`config.mk`:
```
export PLATFORM = ihp-sg13g2
export DESIGN_NAME = muxn_stage_flat
export DESIGN_NICKNAME = d
export VERILOG_FILES = /design/src/rtl/muxn_pkg.sv /design/src/rtl/muxn_stage_if.sv /design/src/rtl/muxn_skid.sv /design/src/rtl/muxn_stage.sv /design/src/flat_wrapper.sv
export SDC_FILE = /design/constraint.sdc
export NUM_CORES = 1
export LEC_CHECK = 0
export BUFFER_PORTS_ARGS = -buffer_cell sg13g2_buf_1
export CAP_MARGIN = 20
export CELL_PAD_IN_SITES_DETAIL_PLACEMENT = 0
export CELL_PAD_IN_SITES_GLOBAL_PLACEMENT = 1
export CORE_MARGIN = 20
export CORE_UTILIZATION = 37
export DETAILED_ROUTE_END_ITERATION = 8
export PLACE_DENSITY_LB_ADDON = 0.1
export SYNTH_ARGS = -nofsm -noshare
export SYNTH_HDL_FRONTEND = slang
export SYNTH_SLANG_ARGS = --single-unit
```
`constraint.sdc`:
```
create_clock -name clk -period 1.12 [get_ports clk]
set_input_delay 0.056 -clock clk [delete_from_list [all_inputs] [get_ports clk]]
set_output_delay 0.056 -clock clk [all_outputs]
set_load 0.05 [all_outputs]
```
`src/rtl/muxn_pkg.sv`:
```
// Shared types and helpers for the muxn_stage select-and-register pipeline stage.
package muxn_pkg;

    localparam int unsigned MUXN_MAX_IN = 16;
    localparam int unsigned MUXN_MIN_IN = 2;

    typedef enum logic [1:0] {
        EMPTY,
        ONE,
        TWO
    } stage_st_e;

    function automatic logic sel_in_range(input int unsigned sel, input int unsigned num_in);
        return sel < num_in;
    endfunction

endpackage

```
`src/rtl/muxn_stage_if.sv`:
```
// Upstream beat, downstream beat and flush signals of one muxn_stage instance.
interface muxn_stage_if #(
    parameter int unsigned WIDTH  = 32,
    parameter int unsigned NUM_IN = 4
);
    localparam int unsigned SEL_W = $clog2(NUM_IN);

    logic [NUM_IN*WIDTH-1:0] in_data;
    logic [SEL_W-1:0]        sel;
    logic                    in_valid;
    logic                    in_ready;
    logic                    flush;
    logic [WIDTH-1:0]        out_data;
    logic                    out_valid;
    logic                    out_ready;
    logic                    sel_err;

    modport slave (
        input  in_data, sel, in_valid, flush, out_ready,
        output in_ready, out_data, out_valid, sel_err
    );

    modport master (
        output in_data, sel, in_valid, flush, out_ready,
        input  in_ready, out_data, out_valid, sel_err
    );
endinterface

```
`src/rtl/muxn_skid.sv`:
```
// Second pipeline entry: holds the beat that arrives while the output register is stalled.
module muxn_skid #(
    parameter int unsigned WIDTH = 32
) (
    input  logic             clk,
    input  logic             rst_n,
    input  logic             load,
    input  logic             unload,
    input  logic             clear,
    input  logic [WIDTH-1:0] d,
    output logic [WIDTH-1:0] q,
    output logic             valid
);

    always_ff @(posedge clk) begin
        if (!rst_n) begin
            valid <= 1'b0;
        end else if (clear) begin
            valid <= 1'b0;
        end else if (load) begin
            valid <= 1'b1;
        end else if (unload) begin
            valid <= 1'b0;
        end
    end

    // Data needs no reset; valid qualifies it.
    always_ff @(posedge clk) begin
        if (load) begin
            q <= d;
        end
    end

endmodule

```
`src/rtl/muxn_stage.sv`:
```
// N-way operand select into a registered valid/ready stage with a 2-entry skid and flush.
// Define MUXN_STAGE_SEL_CHECK_EN to build the sticky out-of-range select flag.
module muxn_stage
    import muxn_pkg::*;
#(
    parameter int unsigned     WIDTH     = 32,
    parameter int unsigned     NUM_IN    = 4,
    parameter logic [WIDTH-1:0] RESET_VAL = '0
) (
    input logic         clk,
    input logic         rst_n,
    muxn_stage_if.slave bus
);

    localparam int unsigned SEL_W = $clog2(NUM_IN);

    if (NUM_IN < MUXN_MIN_IN || NUM_IN > MUXN_MAX_IN) begin : g_bad_num_in
        $error("muxn_stage: NUM_IN=%0d outside supported range", NUM_IN);
    end

    stage_st_e        state_q, state_d;
    logic [WIDTH-1:0] out_data_q, mux_data, skid_q;
    logic             out_valid_q, in_ready_q, skid_valid;
    logic             out_valid_d, in_ready_d;
    logic             in_xfer, out_xfer, sel_ok;
    logic             load_mux, load_skid_out, skid_load, skid_unload;

    assign in_xfer  = bus.in_valid && in_ready_q;
    assign out_xfer = out_valid_q && bus.out_ready;
    assign sel_ok   = sel_in_range(32'(bus.sel), NUM_IN);

    // Out-of-range selects fall back to input 0.
    always_comb begin
        mux_data = bus.in_data[WIDTH-1:0];
        if (sel_ok) begin
            for (int unsigned k = 0; k < NUM_IN; k++) begin
                if (bus.sel == SEL_W'(k)) begin
                    mux_data = bus.in_data[k*WIDTH +: WIDTH];
                end
            end
        end
    end

    always_ff @(posedge clk) begin
        if (!rst_n) begin
            state_q <= EMPTY;
        end else begin
            state_q <= state_d;
        end
    end

    always_comb begin
        state_d = state_q;
        if (bus.flush) begin
            state_d = EMPTY;
        end else begin
            case (state_q)
                EMPTY:   if (in_xfer) state_d = ONE;
                ONE: begin
                    if (in_xfer && !out_xfer)      state_d = TWO;
                    else if (!in_xfer && out_xfer) state_d = EMPTY;
                end
                TWO:     if (out_xfer) state_d = ONE;
                default: state_d = EMPTY;
            endcase
        end
    end

    always_comb begin
        load_mux      = 1'b0;
        load_skid_out = 1'b0;
        skid_load     = 1'b0;
        skid_unload   = 1'b0;
        out_valid_d   = (state_d != EMPTY);
        in_ready_d    = (state_d != TWO);
        if (!bus.flush) begin
            case (state_q)
                EMPTY: load_mux = in_xfer;
                ONE: begin
                    load_mux  = in_xfer && out_xfer;
                    skid_load = in_xfer && !out_xfer;
                end
                TWO: begin
                    load_skid_out = out_xfer && skid_valid;
                    skid_unload   = out_xfer;
                end
                default: ;
            endcase
        end
    end

    always_ff @(posedge clk) begin
        if (!rst_n) begin
            out_data_q  <= RESET_VAL;
            out_valid_q <= 1'b0;
            in_ready_q  <= 1'b1;
        end else begin
            out_valid_q <= out_valid_d;
            in_ready_q  <= in_ready_d;
            if (bus.flush)          out_data_q <= RESET_VAL;
            else if (load_mux)      out_data_q <= mux_data;
            else if (load_skid_out) out_data_q <= skid_q;
        end
    end

    muxn_skid #(.WIDTH(WIDTH)) u_skid (
        .clk    (clk),
        .rst_n  (rst_n),
        .load   (skid_load),
        .unload (skid_unload),
        .clear  (bus.flush),
        .d      (mux_data),
        .q      (skid_q),
        .valid  (skid_valid)
    );

`ifdef MUXN_STAGE_SEL_CHECK_EN
    logic sel_err_q;

    // Sticky until reset; flush leaves it alone.
    always_ff @(posedge clk) begin
        if (!rst_n) begin
            sel_err_q <= 1'b0;
        end else if (in_xfer && !sel_ok) begin
            sel_err_q <= 1'b1;
            $error("muxn_stage: sel=%0d out of range for NUM_IN=%0d", bus.sel, NUM_IN);
        end
    end

    assign bus.sel_err = sel_err_q;
`else
    assign bus.sel_err = 1'b0;
`endif

    assign bus.out_data  = out_data_q;
    assign bus.out_valid = out_valid_q;
    assign bus.in_ready  = in_ready_q;

endmodule
```
`src/flat_wrapper.sv`:
```
// flat-port wrapper written by rule: the top's interface ports become plain ports
module muxn_stage_flat import muxn_pkg::*;
#(
    parameter int unsigned     WIDTH     = 32,
    parameter int unsigned     NUM_IN    = 4,
    parameter logic [WIDTH-1:0] RESET_VAL = '0
)
  (clk, rst_n, bus_in_data, bus_sel, bus_in_valid, bus_flush, bus_out_ready, bus_in_ready, bus_out_data, bus_out_valid, bus_sel_err);
  muxn_stage_if #(.WIDTH(WIDTH), .NUM_IN(NUM_IN)) bus_i ();
  input logic clk;
  input logic rst_n;
  input wire logic [$bits(bus_i.in_data)-1:0] bus_in_data;
  input wire logic [$bits(bus_i.sel)-1:0] bus_sel;
  input wire logic [$bits(bus_i.in_valid)-1:0] bus_in_valid;
  input wire logic [$bits(bus_i.flush)-1:0] bus_flush;
  input wire logic [$bits(bus_i.out_ready)-1:0] bus_out_ready;
  output wire logic [$bits(bus_i.in_ready)-1:0] bus_in_ready;
  output wire logic [$bits(bus_i.out_data)-1:0] bus_out_data;
  output wire logic [$bits(bus_i.out_valid)-1:0] bus_out_valid;
  output wire logic [$bits(bus_i.sel_err)-1:0] bus_sel_err;
  assign bus_i.in_data = bus_in_data;
  assign bus_i.sel = bus_sel;
  assign bus_i.in_valid = bus_in_valid;
  assign bus_i.flush = bus_flush;
  assign bus_i.out_ready = bus_out_ready;
  assign bus_in_ready = bus_i.in_ready;
  assign bus_out_data = bus_i.out_data;
  assign bus_out_valid = bus_i.out_valid;
  assign bus_sel_err = bus_i.sel_err;
  muxn_stage #(.WIDTH(WIDTH), .NUM_IN(NUM_IN), .RESET_VAL(RESET_VAL)) u_core (.clk(clk), .rst_n(rst_n), .bus(bus_i));
endmodule
```
Yosys cells after proc, flatten, opt, wreduce, memory -nomap -nowiden
Cells that the tools add are included.
{"block": "classes", "eq_ne": 6, "reduce_logical": 13, "bitwise_logic": 1, "n_mux": 21}
{"op": "$mux 32", "count": 5}
{"op": "$mux 2", "count": 5}
{"op": "$mux 1", "count": 9}
{"op": "$eq 2x2->1 const B", "count": 3}
{"op": "$logic_and 1x1->1", "count": 6}
{"op": "$pmux 2 s3", "count": 1}
{"op": "$reduce_bool 2->1", "count": 3}
{"op": "$eq 2x1->1 const B", "count": 2}
{"op": "$logic_not 1->1", "count": 2}
{"op": "$logic_not 2->1", "count": 1}
{"op": "$ne 2x2->1 const B", "count": 1}
{"op": "$pmux 1 s2", "count": 1}
{"op": "$reduce_or 2->1", "count": 1}
{"op": "$not 1->1", "count": 1}
{"block": "word_totals", "output_inout_bits": 35, "reg_bits": 69, "elab_cells": 47, "in_bits": 135}

Longest topological paths before layout
Gate-level depths: netlist of the first run.
{"block": "depth", "word_depth": 8, "mapped_depth": 8, "mapped_depth_nobuf": 4}

By module
Synthesis of the first run repeated with hierarchy kept, for this count alone.
{"block": "hier_totals", "hier_cells": 296, "area_unflattened_um2": 7341.7}
{"mod": "muxn_stage", "n_inst": 1, "area_each_um2": 4917.6, "cells_per_inst": 222, "seq_area_each_um2": 1763.6}
{"mod": "muxn_skid", "n_inst": 1, "area_each_um2": 2424.0, "cells_per_inst": 74, "seq_area_each_um2": 1616.6}

Worst setup path before layout of the first run
OpenSTA, ideal clock, no wires.
{"block": "synth_path", "path_kind": "reg-to-reg", "from": "reg u_core.in_ready_q (netlist: u_core.bus.in_ready)", "to": "reg u_core.u_skid.q[15]", "arrival_time_ns": 1.112, "n_path_buf": 2, "synth_period_minus_slack_ns": 1.234, "path_stages_with_launch": 7, "setup_ns": 0.122, "setup_slack_ns": -0.114, "required_time_ns": 0.998, "cell_sequence": "dfrbpq_1 > nand2_2 > or3_1 > buf_4 > nor2_2 > buf_8 > mux2_1"}
{"block": "synth_via", "elab_chain_cells": 4}
{"element": "from (decl)", "line_no": "muxn_stage.sv:23", "rtl": "logic out_valid_q, in_ready_q, skid_valid;"}
{"element": "from (signal assigned)", "line_no": "muxn_stage.sv:99", "rtl": "in_ready_q <= in_ready_d;"}
{"element": "$logic_and 1x1->1", "line_no": "muxn_stage.sv:28", "rtl": "assign in_xfer = bus.in_valid && in_ready_q;"}
{"element": "$logic_and 1x1->1", "line_no": "muxn_stage.sv:81", "rtl": "skid_load = in_xfer && !out_xfer;"}
{"element": "$mux 1", "line_no": "muxn_stage.sv:77", "rtl": "case (state_q)"}
{"element": "$mux 1", "line_no": "muxn_stage.sv:76", "rtl": "if (!bus.flush) begin"}
{"element": "to (signal assigned)", "line_no": "muxn_skid.sv:30", "rtl": "q <= d;"}
{"element": "to (decl)", "line_no": "muxn_skid.sv:11", "rtl": "output logic [WIDTH-1:0] q,"}
No other way between the ends.
A chain may end at the register's enable or synchronous reset.

Worst setup path in the final report of the first run
{"block": "layout_path", "from": "reg u_core.out_valid_q (netlist: u_core.bus.out_valid)", "to": "reg u_core.u_skid.q[7]"}
{"block": "layout_via", "elab_chain_cells": 5}
{"element": "from (decl)", "line_no": "muxn_stage.sv:23"}
{"element": "from (signal assigned)", "line_no": "muxn_stage.sv:98", "rtl": "out_valid_q <= out_valid_d;"}
{"element": "$logic_and 1x1->1", "line_no": "muxn_stage.sv:29", "rtl": "assign out_xfer = out_valid_q && bus.out_ready;"}
{"element": "$logic_not 1->1", "line_no": "muxn_stage.sv:81"}
{"element": "$logic_and 1x1->1", "line_no": "muxn_stage.sv:81"}
{"element": "$mux 1", "line_no": "muxn_stage.sv:77"}
{"element": "$mux 1", "line_no": "muxn_stage.sv:76"}
No other way between the ends.

==> summary.md, run 1 <==
| Metric | Value |
|---|---|
| Fill cells | between 1000 and 1500 |
| Core area | 19100 um^2 |
| Total Power | just under 8 mW |
| Slowest stage cell on the critical path | dfrbpq_2 |
| Initial Util | between 30% and 40% |
| Combinational power share | roughly 11% |
| Boundary pin count | between 150 and 200 |
| Residual DRC count | 0 |
| Cell variety after synth | 29 |
| Vias per cell | around 5.3 |
| GR Util Metal3 | a little under an eighth |
| Number of synthesized register bits | 69 |
| Fin util | between 50% and 60% |
| Die Wd | about 180 um |
| First-pass iteration count of the detailed router | 4 |
| Clock sink count | between 60 and 70 |
| Nets | approximately 770 |
| CP Class | flop to flop |
| Worst Tran Pin Value | about 0.26 ns |
| Synth top area share | between 40% and 50% |
| Share of layout cells above drive strength 1 | a little under a tenth |
| Skew final | 0.00378 ns |
| Slowest stage delay, CP | ~0.19 ns |
| Total gr overflow | 0 |
| Net Sw Power | around 1.4 mW |
| Worst-Skew Late Latency | 0.30 ns |
| Initial antenna violation count | 0 |
| Crit path DAT | between 1 and 1.5 ns |
| Setup crit start kind | flop |
| Outcome | finished, violations left |
| Max-Cap Viols | 0 |
| Row Count | 36 |
| Clock Path Buffers | 2 |
| Switching share of power | 17.8% |
| Metal2 GRT Util | 18.1% |
| Ys flop type | dfrbpq_1 |
| Failing checks | fanout limit |
| Die area | roughly 33000 um^2 |
| CTS tree | built |
| RSZ-0062 raised after global routing | yes |
| RD Place Congestion | 0.606 |
| Synth Cell Area | roughly 7400 um^2 |
| DR vias | 3384 |
| Worst Hold Depth | 4 |
| Area growth from synthesis to layout | 38.0% |
| Final min period | between 1 and 1.5 ns |
| ANT nets after route | 0 |
| Vias in the first global route | ~3800 |
| Leak | slightly above 600 nW |
| Metal4 usage | 0% |
| WL/cell | 27.6 um |
| Slew margin rel. | 89.7% |
| Global-route wire length before repair | 26900 um |
| Root buf cell | buf_8 |
| Min Hold Slack | between 0.06 and 0.07 ns |
| CP endpoint kind | flop |
| Overall global routing resource usage | 7.35% |
| Tapcells | 0 |
| Worst hold path class | primary input to flop |
| Max frequency | around 0.94 GHz |
| Worst vdd ir | approximately 7600 uV |
| Initial DRC count | around 100 |
| CTS Buf Count | 17 |
| Cell-internal power | approximately 6.5 mW |
| Count leader, synth | dfrbpq_1 |
| Chip height | 181 um |
| Final setup fails | 0 |
| Cells after DPL | 603 |
| Maximum number of pins on one net before global-route repair | 17 |
| Required time worst endpoint | roughly 1.3 ns |
| Crit Path Max Fanout | 7 |
| Final Non-Filler Cells | about 640 |
| Max-slew violations | 0 |
| Ant diodes | 0 |
| HPWL Detailed | about 15000 um |
| Final WL | about 18000 um |
| Register area share after synthesis | 45.8% |
| Clk pwr share | 38.5% |
| Number of port buffers | ~170 |
| Synth area leaders | dfrbpq_1 (46%), mux4_1 (17%), mux2_1 (7.9%), a221oi_1 (6.3%), nor3_1 (3.4%) |
| Cells after Synth | between 300 and 400 |
| Most instantiated cells after synthesis | dfrbpq_1 (69), inv_1 (46), a221oi_1 (32), mux2_1 (32), mux4_1 (32) |
| Fin Setup TNS | 0 ns |
| Mapped Avg Cell Area | ~21 um^2 |
| Final hold violation count | 0 |
| Reg2reg path depth | 7 |
| # H-tree levels | 4 |
| Synth area leader | dfrbpq_1 |
| YS warnings | 1 |
| Busiest layer in global routing | Metal2 |
| Seq pwr share | 50.4% |
| Cell breakdown of the critical path | nand2_2 -> nand2_1 -> buf_4 -> nor2_2 -> buf_8 -> buf_1 -> mux2_1 |
| Max-fanout violation count | 1 |
| Hold Buf Count CTS | 0 |
| Pwr per Cell Area | between 700 and 800 nW/um^2 |
| Period utilization | a little over nine tenths |
| Clock slew at reported path FFs | approximately 0.030 ns |
cells in the final DEF, fill, tap and decap left out, types with 5 or more instances in the layout:
cell	n
or3_1	6
nor3_1	28
buf_8	13
buf_1	202
a221oi_1	32
tiehi	69
inv_1	57
buf_4	8
mux2_1	32
mux4_1	32
buf_2	13
and3_1	6
and4_1	5
dfrbpq_1	67
nand2_1	7
o21ai_1	20
buf_16	16
area by class of cell:
| cell class | count | area [um^2] | area share, % |
|---|---|---|---|
| clock buffers | 17 | 749 | 7.36 |
| clock inverters | 11 | 59.9 | 0.588 |
| inverters | 46 | 250 | 2.46 |
| multi-input cells | 194 | 3240 | 31.8 |
| flip-flops and latches | 69 | 3380 | 33.3 |
| tie cells | 70 | 508 | 4.99 |
| repair buffers | 235 | 1980 | 19.5 |
sequential cells by signal (all words and copies together), names as in the netlist:
signal                cells
u_core.bus.out_data      32
u_core.u_skid.q          32
u_core.state_q            2
u_core.bus.in_ready       1
u_core.bus.out_valid      1
u_core.u_skid.valid       1
kinds of logic (layout without fill, tap and decap cells):
logic type             count (synthesis)  count (layout)  synth area share [%]
AND/OR/NAND/NOR                       71              71                  9.65
flip-flops                            69              69                  45.8
AO/OA/AOI/OAI                         59              59                  9.77
multiplexers                          64              64                  24.4
buffers and inverters                 81             309                  10.1
other                                  2              70                 0.197
critical path, delay by kind of cell (launching register included):
| family | cells | cell delay [ns] |
|---|---|---|
| mux | 1 | 0.18 |
| buf+inv | 3 | 0.36 |
| simple gates | 3 | 0.21 |
| flops | 1 | 0.19 |
per-stage QoR:
| step | cell area [um^2] | worst slack, ns |
|---|---|---|
| global placement | 9220 | -0.0249 |
| finish | 10200 | 0.0556 |
| floorplan | 7870 | -0.0255 |
| global route | 10200 | -0.0436 |
| detailed placement | 9220 | -0.0373 |
| CTS | 10100 | 0.00189 |
per-layer routing:
layer / wire length (um) / share of wire, %
Metal2: 9460 / 53
Metal3: 8060 / 45
Metal4: 207 / 1.2
Metal5: 0 / 0
power by group through the flow:
stage	clock (mW)	sequential (mW)	combinational, mW
floorplan	0	4.05	0.559
global placement	0	4.02	0.858
CTS	3.10	4.00	0.885
global route	3.20	4.02	0.977
finish	3.06	3.99	0.881
detailed placement	0	4.03	0.872
repair_timing:
action                                  4_1_cts  5_1_grt
endpoints found under the setup margin       24       51
setup buffers                                 2       10
pin swaps                                     1        7
gates resized for setup                       5       12
path summary, 6_finish.rpt:
check                         start                     end  slack, ns
max            u_core.bus.out_valid      u_core.u_skid.q[7]       0.06
min                   bus_out_ready       u_core.state_q[0]       0.06
max reg2reg    u_core.bus.out_valid      u_core.u_skid.q[7]       0.06
min reg2reg  u_core.bus.out_data[8]  u_core.bus.out_data[8]       0.29
No activity file was read; power rests on OpenSTA's default activity.
==> run 2: changes to the inputs <==
- CORE_UTILIZATION: 37 -> 41
- clock period: 1.12 -> 1.2 ns (I/O delays scaled with it)
==> summary.md, run 2 (synthesis results as in run 1) <==
| Metric | Value |
|---|---|
| Commonest non-fill, non-tap cell in the layout | buf_1 |
| Clock sink count | 69 (unchanged) |
| Pwr per Cell Area | 646 nW/um^2 (-17%) |
| Period utilization | 94.7% (-0.36 points) |
| Final min period | 1.14 ns (+0.0718 ns) |
| Overall global routing resource usage | 7.70% (+0.34 points) |
| Nets | 751 (-2.2%) |
| CP Class | flop to flop |
| Max-fanout violation count | 1 (unchanged) |
| Root buf cell | buf_4 |
| Total gr overflow | 0 (unchanged) |
| WL/cell | 27.6 um (about the same) |
| RD Place Congestion | 0.616 (+1.6%) |
| Die area | 30300 um^2 (-7.6%) |
| Worst Tran Pin Value | 0.254 ns (-0.00506 ns) |
| DRT Metal2 WL | 8740 um (-7.6%) |
| Initial Util | 42.8% (+4.3 points) |
| Min-delay src | bus_in_valid |
| Multi-input logic area | 3250 um^2 (+0.34%) |
| Tapcells | 0 (unchanged) |
| Final Non-Filler Cells | 625 (-2.6%) |
| DR vias | 3367 (-0.50%) |
| Chip height | 174 um (-3.9%) |
| Share of layout cells above drive strength 1 | 8.80% (-0.39 points) |
| Clock slew at reported path FFs | 0.03 ns (about the same) |
| Die Wd | 174 um (-3.9%) |
| Final WL | 17300 um (-2.6%) |
| Fill cells | 959 (-13%) |
| Top sig layer | Metal4 |
| CTS Buf Count | 17 (unchanged) |
| Cells after DPL | 592 (-1.8%) |
| Max frequency | 0.880 GHz (-6.3%) |
| HPWL Detailed | 14400 um (-2.8%) |
| # H-tree levels | 4 (unchanged) |
| Fin util | 56.0% (+2.9 points) |
| Metal3 wire len | 8370 um (+3.8%) |
| Residual DRC count | 0 (unchanged) |
| Global-route wire length before repair | 26100 um (-2.9%) |
| Boundary pin count | 170 (unchanged) |
| Vias in the first global route | 3756 (-0.77%) |
| Core area | 17200 um^2 (-10%) |
| Clock Path Buffers | 2 (unchanged) |
| Worst vdd ir | 7630 uV (+0.20%) |
| CTS tree | built |
| Ant diodes | 0 (unchanged) |
| Worst Setup SP | u_core.bus.in_ready |
| Slew margin rel. | 89.9% (+0.20 points) |
| ANT nets after route | 0 (unchanged) |
| Vias per cell | 5.39 (+2.2%) |
| R2R Path Start | u_core.bus.in_ready |
| Initial DRC count | 146 (+43%) |
| First-pass iteration count of the detailed router | 4 (unchanged) |
| Skew final | 0.00308 ns (-0.000692 ns) |
| Max-Cap Viols | 0 (unchanged) |
| Setup crit start kind | flop |
| Maximum number of pins on one net before global-route repair | 17 (unchanged) |
| Outcome | finished, violations left |
| Worst hold path class | primary input to flop |
| Metal4 wire length | 150 um (-28%) |
| Failing checks | fanout limit |
| Register area | 3380 um^2 (unchanged) |
| Final hold violation count | 0 (unchanged) |
| Fin Setup TNS | 0 ns (unchanged) |
| CP endpoint kind | flop |
| Crit Path Max Fanout | 7 (unchanged) |
| Required time worst endpoint | 1.42 ns (+0.13 ns) |
| Worst-Skew Late Latency | 0.33 ns (+0.03 ns) |
| Number of port buffers | 168 (unchanged) |
| Crit path DAT | 1.35 ns (+0.11 ns) |
| Final setup fails | 0 (unchanged) |
| Area growth from synthesis to layout | 30.8% |
| Total Power | 6.23 mW (-21%) |
| Initial antenna violation count | 0 (unchanged) |
| Leak | 523 nW (-15%) |
| Commonest cells after routing, fill and taps aside | buf_1 (187), tiehi (69), dfrbpq_1 (67) |
| Reg2Reg Setup Slack | 0.06 ns (about the same) |
| Max-slew violations | 0 (unchanged) |
| Row Count | 34 (-5.6%) |
[run 2: report_power, final]
group	internal [mW]	switching (mW)
sequential	3.61	0.123
clock	1.03	0.660
combinational	0.445	0.364
total	5.08	1.15
[run 2: cell type report]
class                           count  area share, %
Clock buffer                       17           4.06
Clock inverter                     11          0.621
Inverter                           46           2.60
Multi-Input combinational cell    194           33.7
Sequential cell                    69           35.1
Tie cell                           70           5.27
Timing Repair Buffer              218           18.7
[run 2: repair_timing]
| item | CTS | global route |
|---|---|---|
| setup endpoints to repair | 6 | 37 |
| hold endpoints to repair | 5 | 0 |
| resized for setup | 2 | 12 |
| setup buffers | 0 | 3 |
| hold buffers | 2 | 0 |
| pin swaps | 0 | 3 |
[run 2: worst max-delay path, cell delays in order, from the launching register on]
cell      delay [ns]
dfrbpq_2        0.19
nand2_2         0.11
or3_1           0.21
nor2_2          0.08
buf_8           0.10
buf_1           0.14
mux2_1          0.19
[run 2: worst paths after layout]
kind	cells past startpoint	to
max reg2reg	6	u_core.u_skid.q[24]
min	4	u_core.bus.out_valid
min reg2reg	2	u_core.bus.out_data[6]
max	6	u_core.u_skid.q[24]
[run 2: per-layer routing]
| metal | vias up | GRT usage [%] |
|---|---|---|
| Metal1 | 1845 | - |
| Metal2 | 1488 | 18.3 |
| Metal3 | 34 | 13.0 |
| Metal4 | 0 | 0 |
| Metal5 | - | 0 |
[run 2: per-stage QoR]
step	worst slack [ns]	area [um^2]	hold WS, ns
6_report	0.0638	9650	0.0673
3_5_place_dp	-0.0251	9100	0.293
3_3_place_gp	0.0121	9100	0.286
2_1_floorplan	0.0545	7870	0.178
4_1_cts	0.00712	9590	0.0453
5_1_grt	-0.0140	9650	0.0473
==> run 3: changes to the inputs <==
- CORE_UTILIZATION: 41 -> 45
- CTS_BUF_LIST: unset -> sg13g2_buf_8
- clock period: 1.2 -> 1.35 ns (I/O delays scaled with it)
==> summary.md, run 3 (synthesis results as in run 1) <==
| Metric | Value |
|---|---|
| RD Place Congestion | 0.572 (-7.1%) |
| CP Class | flop to flop |
| Max frequency | 0.804 GHz (-8.6%) |
| Worst hold endpoint | u_core.bus.out_valid |
| DR vias | 3393 (+0.77%) |
| Max-Cap Viols | 0 (unchanged) |
| Hold Buf Count CTS | 0 (-2) |
| Chip height | 168 um (-3.5%) |
| Cells after DPL | 595 (+0.51%) |
| Outcome | finished, violations left |
| Initial DRC count | 166 (+14%) |
| CTS tree | built |
| Failing checks | fanout limit |
| Seq pwr share | 59.9% (about the same) |
| Nets | 749 (-0.27%) |
| Required time worst endpoint | 1.44 ns (+0.02 ns) |
| Net Sw Power | 1.01 mW (-12%) |
| Initial Util | 46.3% (+3.5 points) |
| Fill cells | 852 (-11%) |
| Slew margin rel. | 85.0% (-4.8 points) |
| Overall global routing resource usage | 7.97% (+0.27 points) |
| Tapcells | 0 (unchanged) |
| Commonest non-fill, non-tap cell in the layout | buf_1 |
| Number of port buffers | 168 (unchanged) |
| Global-route wire length before repair | 25100 um (-3.8%) |
| Skew final | 0.00328 ns (+0.000196 ns) |
| Max-fanout violation count | 1 (unchanged) |
| Final WL | 16700 um (-3.2%) |
| ANT nets after route | 0 (unchanged) |
| # H-tree levels | 4 (unchanged) |
| Die area | 28200 um^2 (-6.9%) |
| Min-delay src | rst_n |
| Clock Path Buffers | 2 (unchanged) |
| Combinational power share | 12.8% (-0.2 points) |
| Total Power | 5.54 mW (-11%) |
| HPWL Detailed | 14100 um (-2.1%) |
| Final hold violation count | 0 (unchanged) |
| Post-CTS setup buffers | 0 (unchanged) |
| WL/cell | 26.8 um (-2.9%) |
| First-pass iteration count of the detailed router | 4 (unchanged) |
| CP endpoint kind | flop |
| Pwr per Cell Area | 580 nW/um^2 (-10%) |
| Crit Path Max Fanout | 6 (-1) |
| Residual DRC count | 0 (unchanged) |
| R2R Path Start | u_core.bus.in_ready |
| Worst Hold Depth | 3 (-1) |
| Post-CTS Resized | 0 (-2) |
| Worst vdd ir | 8530 uV (+12%) |
| Crit path DAT | 1.33 ns (-0.02 ns) |
| Root buf cell | buf_8 |
| Clk pwr share | 27.4% (+0.2 points) |
| Total gr overflow | 0 (unchanged) |
| Core area | 15900 um^2 (-7.5%) |
| Clock sink count | 69 (unchanged) |
| Clock slew at reported path FFs | 0.03 ns (about the same) |
| Final Instance Area | 9550 um^2 (-0.94%) |
| CTS Buf Count | 17 (unchanged) |
| Fin Setup TNS | 0 ns (unchanged) |
| Final min period | 1.24 ns (+0.107 ns) |
| DP Area | 9090 um^2 (about the same) |
| Reg2reg path depth | 7 (+1) |
| Area growth from synthesis to layout | 29.6% |
| Boundary pin count | 170 (unchanged) |
| Max-slew violations | 0 (unchanged) |
| Cell-internal power | 4.53 mW (-11%) |
| Row Count | 33 (-2.9%) |
| Final Non-Filler Cells | 623 (-0.32%) |
| Ant diodes | 0 (unchanged) |
| RSZ-0062 raised after global routing | no |
| Vias per cell | 5.45 (+1.1%) |
| Period utilization | 92.1% (-2.6 points) |
| Maximum number of pins on one net before global-route repair | 17 (unchanged) |
| RR Endpoint | u_core.bus.out_data[18] |
| Cell breakdown of the critical path | nand2_2 -> nor3_1 -> buf_1 -> buf_1 -> buf_1 -> a221oi_1 -> nor3_1 |
| Reg2Reg Setup Slack | 0.11 ns (+0.04 ns) |
| Slowest stage delay, CP | 0.19 ns (-0.02 ns) |
| Share of layout cells above drive strength 1 | 6.26% (-2.5 points) |
| Worst Tran Pin Value | 0.375 ns (+0.121 ns) |
| CP most frequent cell | buf_1 |
| Slowest stage cell on the critical path | dfrbpq_1 |
| Setup crit start kind | flop |
| Commonest cells after routing, fill and taps aside | buf_1 (198), dfrbpq_1 (69), tiehi (69) |
| Worst-Skew Late Latency | 0.22 ns (-0.11 ns) |
| Switching share of power | 18.2% (-0.23 points) |
| Worst hold path class | primary input to flop |
| Vias in the first global route | 3648 (-2.9%) |
| Initial antenna violation count | 0 (unchanged) |
| Die Wd | 168 um (-3.5%) |
| Leak | 447 nW (-14%) |
| Final setup fails | 0 (unchanged) |
==> run 3: stage by stage <==
step | utilization [%] | worst slack [ns] | hold WS (ns)
finish | 60.0 | 0.107 | 0.0853
global route | 60.0 | 0.0194 | 0.0910
CTS | 60.0 | 0.114 | 0.0759
detailed placement | 57.1 | 0.147 | 0.291
global placement | 57.1 | 0.201 | 0.286
floorplan | - | 0.116 | 0.186
==> run 3: worst max path at each step <==
stage / slack, ns / cells past startpoint / endpoint / from
after floorplan: 0.12 / 6 / u_core.u_skid.q[15] / u_core.bus.in_ready
after global placement: 0.20 / 6 / u_core.u_skid.q[5] / u_core.bus.in_ready
after detailed placement: 0.15 / 7 / u_core.bus.out_data[17] / u_core.bus.in_ready
after CTS: 0.11 / 7 / u_core.bus.out_data[18] / u_core.bus.in_ready
after global routing: 0.02 / 7 / u_core.bus.out_data[17] / u_core.bus.in_ready
final: 0.11 / 7 / u_core.bus.out_data[18] / u_core.bus.in_ready
==> run 3: power by group through the flow <==
stage	Combinational, mW	Sequential (mW)	Clock [mW]
after floorplan	0.464	3.36	0
after CTS	0.714	3.32	1.55
after global placement	0.694	3.34	0
after global routing	0.774	3.34	1.63
final	0.708	3.32	1.52
after detailed placement	0.708	3.35	0
==> run 3: cell type report <==
cell class	instances	area [um^2]	share of cell area (%)
inverter	46	250	2.62
tie	70	508	5.32
multi-input combinational	194	3230	33.8
clock inverter	11	59.9	0.627
timing repair buffer	216	1720	18.0
clock buffer	17	401	4.20
sequential	69	3380	35.4
==> run 3: worst max-delay path, delay by kind of cell (launching register included) <==
family                 cells  cell delay [ns]
buffers and inverters      3             0.44
AND/OR/NAND/NOR            3             0.36
flip-flops                 1             0.19
AO/OA/AOI/OAI              1             0.11
==> run 3: routing by layer <==
metal	wire length (um)	track usage, %
Metal5	0	0
Metal4	497	0
Metal3	7070	11.9
Metal2	9140	21.0
